[config.mk]
export PLATFORM = ihp-sg13g2
export DESIGN_NAME = pll_lock_supervisor
export DESIGN_NICKNAME = d
export VERILOG_FILES = /design/src/rtl/pll_sup_pkg.sv /design/src/rtl/pll_sup_sync2.sv /design/src/rtl/pll_lock_supervisor.sv
export SDC_FILE = /design/constraint.sdc
export NUM_CORES = 1
export LEC_CHECK = 0
export ABC_AREA = 0
export BUFFER_PORTS_ARGS = -buffer_cell sg13g2_buf_2
export CORE_UTILIZATION = 43
export DETAILED_ROUTE_END_ITERATION = 16
export GPL_ROUTABILITY_DRIVEN = 0
export PLACE_DENSITY = 0.63
export SYNTH_ARGS = -nofsm -noshare
export SYNTH_HDL_FRONTEND = slang
export SYNTH_SLANG_ARGS = --single-unit
[constraint.sdc]
create_clock -name clkin1 -period 1.4 [get_ports clkin1]
set_input_delay 0.07 -clock clkin1 [delete_from_list [all_inputs] [get_ports clkin1]]
set_output_delay 0.07 -clock clkin1 [all_outputs]
set_load 0.005 [all_outputs]
[src/rtl/pll_sup_pkg.sv]
// Shared state encoding and helpers for the PLL lock supervisor.
package pll_sup_pkg;

  localparam logic [2:0] ST_PWD  = 3'd0;
  localparam logic [2:0] ST_RST  = 3'd1;
  localparam logic [2:0] ST_WAIT = 3'd2;
  localparam logic [2:0] ST_RUN  = 3'd3;
  localparam logic [2:0] ST_FAIL = 3'd4;

  localparam int SYNC_DEPTH = 2;

  typedef enum logic [2:0] {
    S_PWD  = ST_PWD,
    S_RST  = ST_RST,
    S_WAIT = ST_WAIT,
    S_RUN  = ST_RUN,
    S_FAIL = ST_FAIL
  } state_e;

  function automatic int max_of(input int a, input int b);
    return (a > b) ? a : b;
  endfunction

endpackage

[src/rtl/pll_sup_sync2.sv]
// Flop-chain synchronizer bringing the asynchronous PLL lock into the reference clock domain.
module pll_sup_sync2
  import pll_sup_pkg::*;
(
  input  logic clk_i,
  input  logic srst_i,
  input  logic d_i,
  output logic q_o
);

  logic [SYNC_DEPTH-1:0] ff_q;

  always_ff @(posedge clk_i) begin
    if (srst_i) begin
      ff_q <= '0;
    end else begin
      ff_q <= {ff_q[SYNC_DEPTH-2:0], d_i};
    end
  end

  assign q_o = ff_q[SYNC_DEPTH-1];

endmodule

[src/rtl/pll_lock_supervisor.sv]
// PLL power-down/reset sequencer, lock qualifier and watchdog with bounded retries.
// Defining PLL_SUP_LOSS_CNT_EN adds the saturating lock-loss counter output loss_cnt.
module pll_lock_supervisor
  import pll_sup_pkg::*;
#(
  parameter int PWD_CYCLES    = 2,
  parameter int RST_CYCLES    = 2,
  parameter int STABLE_CYCLES = 256,
  parameter int LOCK_TIMEOUT  = 2700,
  parameter int MAX_RETRY     = 3
) (
  input  logic clkin1,
  input  logic rst,
  input  logic lock,
  input  logic restart,
  output logic pll_pwd,
  output logic pll_rst,
  output logic sys_rst,
  output logic locked_ok,
  output logic lock_lost,
  output logic fail
`ifdef PLL_SUP_LOSS_CNT_EN
  ,
  output logic [7:0] loss_cnt
`endif
);

  localparam int MAX_PARAM = max_of(max_of(max_of(PWD_CYCLES, RST_CYCLES),
                                           max_of(STABLE_CYCLES, LOCK_TIMEOUT)), MAX_RETRY);
  localparam int CNT_W   = $clog2(MAX_PARAM + 1);
  localparam int RETRY_W = $clog2(MAX_RETRY + 1);

  localparam logic [CNT_W-1:0]   PWD_LAST    = CNT_W'(PWD_CYCLES - 1);
  localparam logic [CNT_W-1:0]   RST_LAST    = CNT_W'(RST_CYCLES - 1);
  localparam logic [CNT_W-1:0]   STAB_LAST   = CNT_W'(STABLE_CYCLES - 1);
  localparam logic [CNT_W-1:0]   TMO_LAST    = CNT_W'(LOCK_TIMEOUT - 1);
  localparam logic [RETRY_W-1:0] RETRY_LIMIT = RETRY_W'(MAX_RETRY);

  state_e               state_q, state_d;
  logic [CNT_W-1:0]     cnt_q, cnt_d;
  logic [CNT_W-1:0]     stab_q, stab_d;
  logic [RETRY_W-1:0]   retry_q, retry_d;
  logic                 pwd_q, pwd_d;
  logic                 prst_q, prst_d;
  logic                 sysrst_q, sysrst_d;
  logic                 ok_q, ok_d;
  logic                 lost_q, lost_d;
  logic                 fail_q, fail_d;
  logic                 lock_s;

  pll_sup_sync2 u_lock_sync (
    .clk_i  (clkin1),
    .srst_i (rst),
    .d_i    (lock),
    .q_o    (lock_s)
  );

  always_comb begin
    state_d = state_q;
    retry_d = retry_q;
    lost_d  = lost_q;
    stab_d  = '0;
    cnt_d   = cnt_q + 1'b1;

    case (state_q)
      S_PWD:  if (cnt_q == PWD_LAST) state_d = S_RST;
      S_RST:  if (cnt_q == RST_LAST) state_d = S_WAIT;
      S_WAIT: begin
        stab_d = lock_s ? stab_q + 1'b1 : '0;
        // A lock that qualifies on the timeout cycle still counts as a success.
        if (lock_s && (stab_q == STAB_LAST)) begin
          state_d = S_RUN;
          retry_d = '0;
        end else if (cnt_q == TMO_LAST) begin
          retry_d = retry_q + 1'b1;
          state_d = (retry_d == RETRY_LIMIT) ? S_FAIL : S_PWD;
        end
      end
      S_RUN: begin
        if (!lock_s) begin
          state_d = S_PWD;
          lost_d  = 1'b1;
        end
      end
      S_FAIL:  state_d = S_FAIL;
      default: state_d = S_PWD;
    endcase

    if (restart) begin
      state_d = S_PWD;
      retry_d = '0;
      lost_d  = 1'b0;
    end

    // A restart from PWD must still restart the power-down timing from zero.
    if (restart || (state_d != state_q) || (state_q == S_RUN) || (state_q == S_FAIL)) begin
      cnt_d = '0;
    end
    if (restart || (state_d != state_q)) begin
      stab_d = '0;
    end

    pwd_d    = (state_d == S_PWD) || (state_d == S_FAIL);
    prst_d   = (state_d == S_PWD) || (state_d == S_RST) || (state_d == S_FAIL);
    sysrst_d = (state_d != S_RUN);
    ok_d     = (state_d == S_RUN);
    fail_d   = (state_d == S_FAIL);
  end

  always_ff @(posedge clkin1) begin
    if (rst) begin
      state_q  <= S_PWD;
      cnt_q    <= '0;
      stab_q   <= '0;
      retry_q  <= '0;
      pwd_q    <= 1'b1;
      prst_q   <= 1'b1;
      sysrst_q <= 1'b1;
      ok_q     <= 1'b0;
      lost_q   <= 1'b0;
      fail_q   <= 1'b0;
    end else begin
      state_q  <= state_d;
      cnt_q    <= cnt_d;
      stab_q   <= stab_d;
      retry_q  <= retry_d;
      pwd_q    <= pwd_d;
      prst_q   <= prst_d;
      sysrst_q <= sysrst_d;
      ok_q     <= ok_d;
      lost_q   <= lost_d;
      fail_q   <= fail_d;
    end
  end

  assign pll_pwd   = pwd_q;
  assign pll_rst   = prst_q;
  assign sys_rst   = sysrst_q;
  assign locked_ok = ok_q;
  assign lock_lost = lost_q;
  assign fail      = fail_q;

`ifdef PLL_SUP_LOSS_CNT_EN
  logic [7:0] loss_q, loss_d;

  // Only a genuine RUN->PWD drop counts; a restart in the same cycle takes precedence.
  always_comb begin
    loss_d = loss_q;
    if ((state_q == S_RUN) && !lock_s && !restart && (loss_q != 8'hFF)) begin
      loss_d = loss_q + 8'd1;
    end
  end

  always_ff @(posedge clkin1) begin
    if (rst) begin
      loss_q <= '0;
    end else begin
      loss_q <= loss_d;
    end
  end

  assign loss_cnt = loss_q;
`endif

endmodule

==> flow_summary_export.csv <==
group,metric,value,unit
outcome,status,"finished clean",
place,dpl_worst_slack,68.3,ps
cts,cts_buffers,9,
sta,rsz0062_at_grt,"false",
grt,gr-total-overflow,0,
critical_path,critPathArrivalTime,1370,ps
power_and_ir_drop,pwr-share-clk,24.8,%
floorplan,die_w,122,um
sta,fin_crit,1260,ps
logic_synthesis,ys_seq_elements,36,
layout,stdcell_area,3860,um2
logic_synthesis,synth_top_area_share,54.5,%
logic_synthesis,syn_avg_cell_area,17.4,um2
sta,slew_headroom,86.4,%
grt,grt_usage,5.26,%
grt,grt_pass1_vias,1431,
cts,cts.sinks,36,
floorplan,core,7190,um2
floorplan,ios,10,
cts,clk_path_buf_depth,2,
sta,holdWs,73.5,ps
logic_synthesis,synth.distinct_cells,25,
logic_synthesis,syn_area,3240,um2
floorplan,die_h,122,um
critical_path,required,1500,ps
power_and_ir_drop,power.internal,0.00165,W
sta,finalMaxSlewViolations,0,
power_and_ir_drop,p_sw,0.000265,W
place,port_buffers,9,
run,maxCapViolCount,0,
routing,drc,0,
cts,clk_pin_slew,40,ps
power_and_ir_drop,p_leak,216,nW
sta,final.setup.tns,0,ps
layout,layout-drive-gt1-share,9.69,%
logic_synthesis,yosysTopAreaCell,"dfrbpq_1",
power_and_ir_drop,seq_power_share,72.7,%
logic_synthesis,synth_flop_cell,"dfrbpq_1",
logic_synthesis,ys_seq_area_share,54.5,%
cts,clk_latency,230,ps
critical_path,crit_path_end_kind,"flip-flop",
cts,htreeDepth,3,
routing,first_pass_iters,4,
sta,setup_violations,0,
sta,clock_skew,2.87,ps
sta,finalHoldViolations,0,
grt,antenna_found_initial,0,
routing,vias_per_cell,5.49,
power_and_ir_drop,powerDensity,495,nW/um2
critical_path,critPathLaunchType,"flip-flop",
sta,fanout_violations,0,
place,dpl_cell_area,3640,um2
power_and_ir_drop,power,0.00191,W
routing,postRouteAntennaNets,0,
layout,fin_nets,260,
critical_path,crit_type,"flip-flop to flip-flop",
floorplan,taps,0,
floorplan,rows,22,
routing,wl_per_cell,19.4,um
critical_path,cp_max_fo,6,
grt,grt_pass1_wl,8340,um
logic_synthesis,yosys.cell_count.top_type,"dfrbpq_1",
logic_synthesis,netlist_top_cells_count,"dfrbpq_1, nor2_1, nand2_1, xor2_1",
routing,drtIter0Drc,68,
layout,syn_to_final_growth,19.4,%
power_and_ir_drop,peakVddDrop,0.00545,V
sta,clock.fmax,0.791,GHz
floorplan,initial_core_util,45.1,%
routing,vias,1416,
grt,grt_start_max_net_pins,9,
sta,worst_slack,137,ps
floorplan,dieArea,14800,um2
sta,timing.final.crit_share,90.2,%
cts,cts_tree,"built",
layout,antenna_cells,0,
logic_synthesis,synth_area_leaders,"dfrbpq_1, nor2_1, xor2_1",
power_and_ir_drop,combPwrFrac,2.5,%
logic_synthesis,yosys_warnings,1,
place,hpwl,3650,um
sta,tightest_slew,341,ps
power_and_ir_drop,p_sw_share,13.9,%
worst_hold_path,hp-class,"input pin to flip-flop",
logic_synthesis,synth_cells,186,
cts,cts-root-buf,"buf_4",
routing,wl,5000,um
## registers in the layout, indices dropped and copies added (netlist names)
register          cells
retry_q               2
locked_ok             1
pll_rst               1
cnt_q                12
sys_rst               1
state_q               3
stab_q               12
pll_pwd               1
u_lock_sync.ff_q      2
lock_lost             1
## metal layers
metal / vias to the layer above / track usage [%] / share of wire, % / wire length, um
Metal1: 784 / - / - / -
Metal2: 596 / 14.0 / 56 / 2820
Metal3: 36 / 7.76 / 41 / 2070
Metal4: 0 / 0 / 2.1 / 107
Metal5: - / 0 / 0 / 0
## final timing paths
path | startpoint | end | slack, ps | cells after the start
worst min-delay path | restart | retry_q[1] | 70 | 3
worst max-delay path | cnt_q[4] | cnt_q[3] | 140 | 6
worst min register to register | u_lock_sync.ff_q[0] | u_lock_sync.ff_q[1] | 260 | 1
worst max register to register | cnt_q[4] | cnt_q[3] | 140 | 6
## what timing repair did
| item | 4_1_cts | 5_1_grt |
|---|---|---|
| setup buffers | 0 | 5 |
| resized for setup | 0 | 0 |
| endpoints found under the hold margin | 2 | 0 |
| hold buffers | 2 | 0 |
| endpoints found under the setup margin | 0 | 13 |
## through the flow
step                util [%]  instances
finish                  53.8        258
global route            53.8        258
CTS                     53.2        254
detailed placement      50.6        239
global placement        50.6        239
floorplan                  -        221
## cell families (layout without fill, tap and decap cells)
| logic type | after synthesis | count (layout) | synth area share (%) |
|---|---|---|---|
| simple gates | 96 | 96 | 27.3 |
| flops | 36 | 36 | 54.5 |
| compound gates | 24 | 24 | 7.56 |
| xor+xnor | 19 | 19 | 8.52 |
| buf+inv | 10 | 47 | 1.91 |
| other cells | 1 | 36 | 0.224 |
## critical path, cell delays in order, from the launching register on
cell and delay [ps]:
dfrbpq_1 230, nor4_2 210, and4_1 210, a22oi_1 110, a221oi_1 180, buf_2 150, nor4_1 50
## area by class of cell
cell class | count | area [um2]
tie cells | 36 | 261
fillers | 429 | 3320
clock buffers | 9 | 131
flip-flops and latches | 36 | 1760
inverters | 6 | 32.7
multi-input cells | 139 | 1400
clock inverters | 4 | 21.8
repair buffers | 28 | 250
## power groups by stage
stage / clock [W] / combinational [W] / sequential (W)
6_report: 0.000474 / 0.0000481 / 0.00139
3_5_place_dp: 0 / 0.0000416 / 0.00141
2_1_floorplan: 0 / 0.0000289 / 0.00140
3_3_place_gp: 0 / 0.0000415 / 0.00141
4_1_cts: 0.000495 / 0.0000450 / 0.00139
5_1_grt: 0.000541 / 0.0000553 / 0.00139
## cell usage in the layout (no fill, tap or decap), types with 10 or more instances in the layout
cell and instances:
dfrbpq_1 36, tiehi 36, xor2_1 11, a21oi_1 10
buf_2 12, buf_4 10, nand2_1 17, inv_1 10
nor2_1 28, buf_1 13, nand4_1 10
Power figures use the tool's default switching activity.
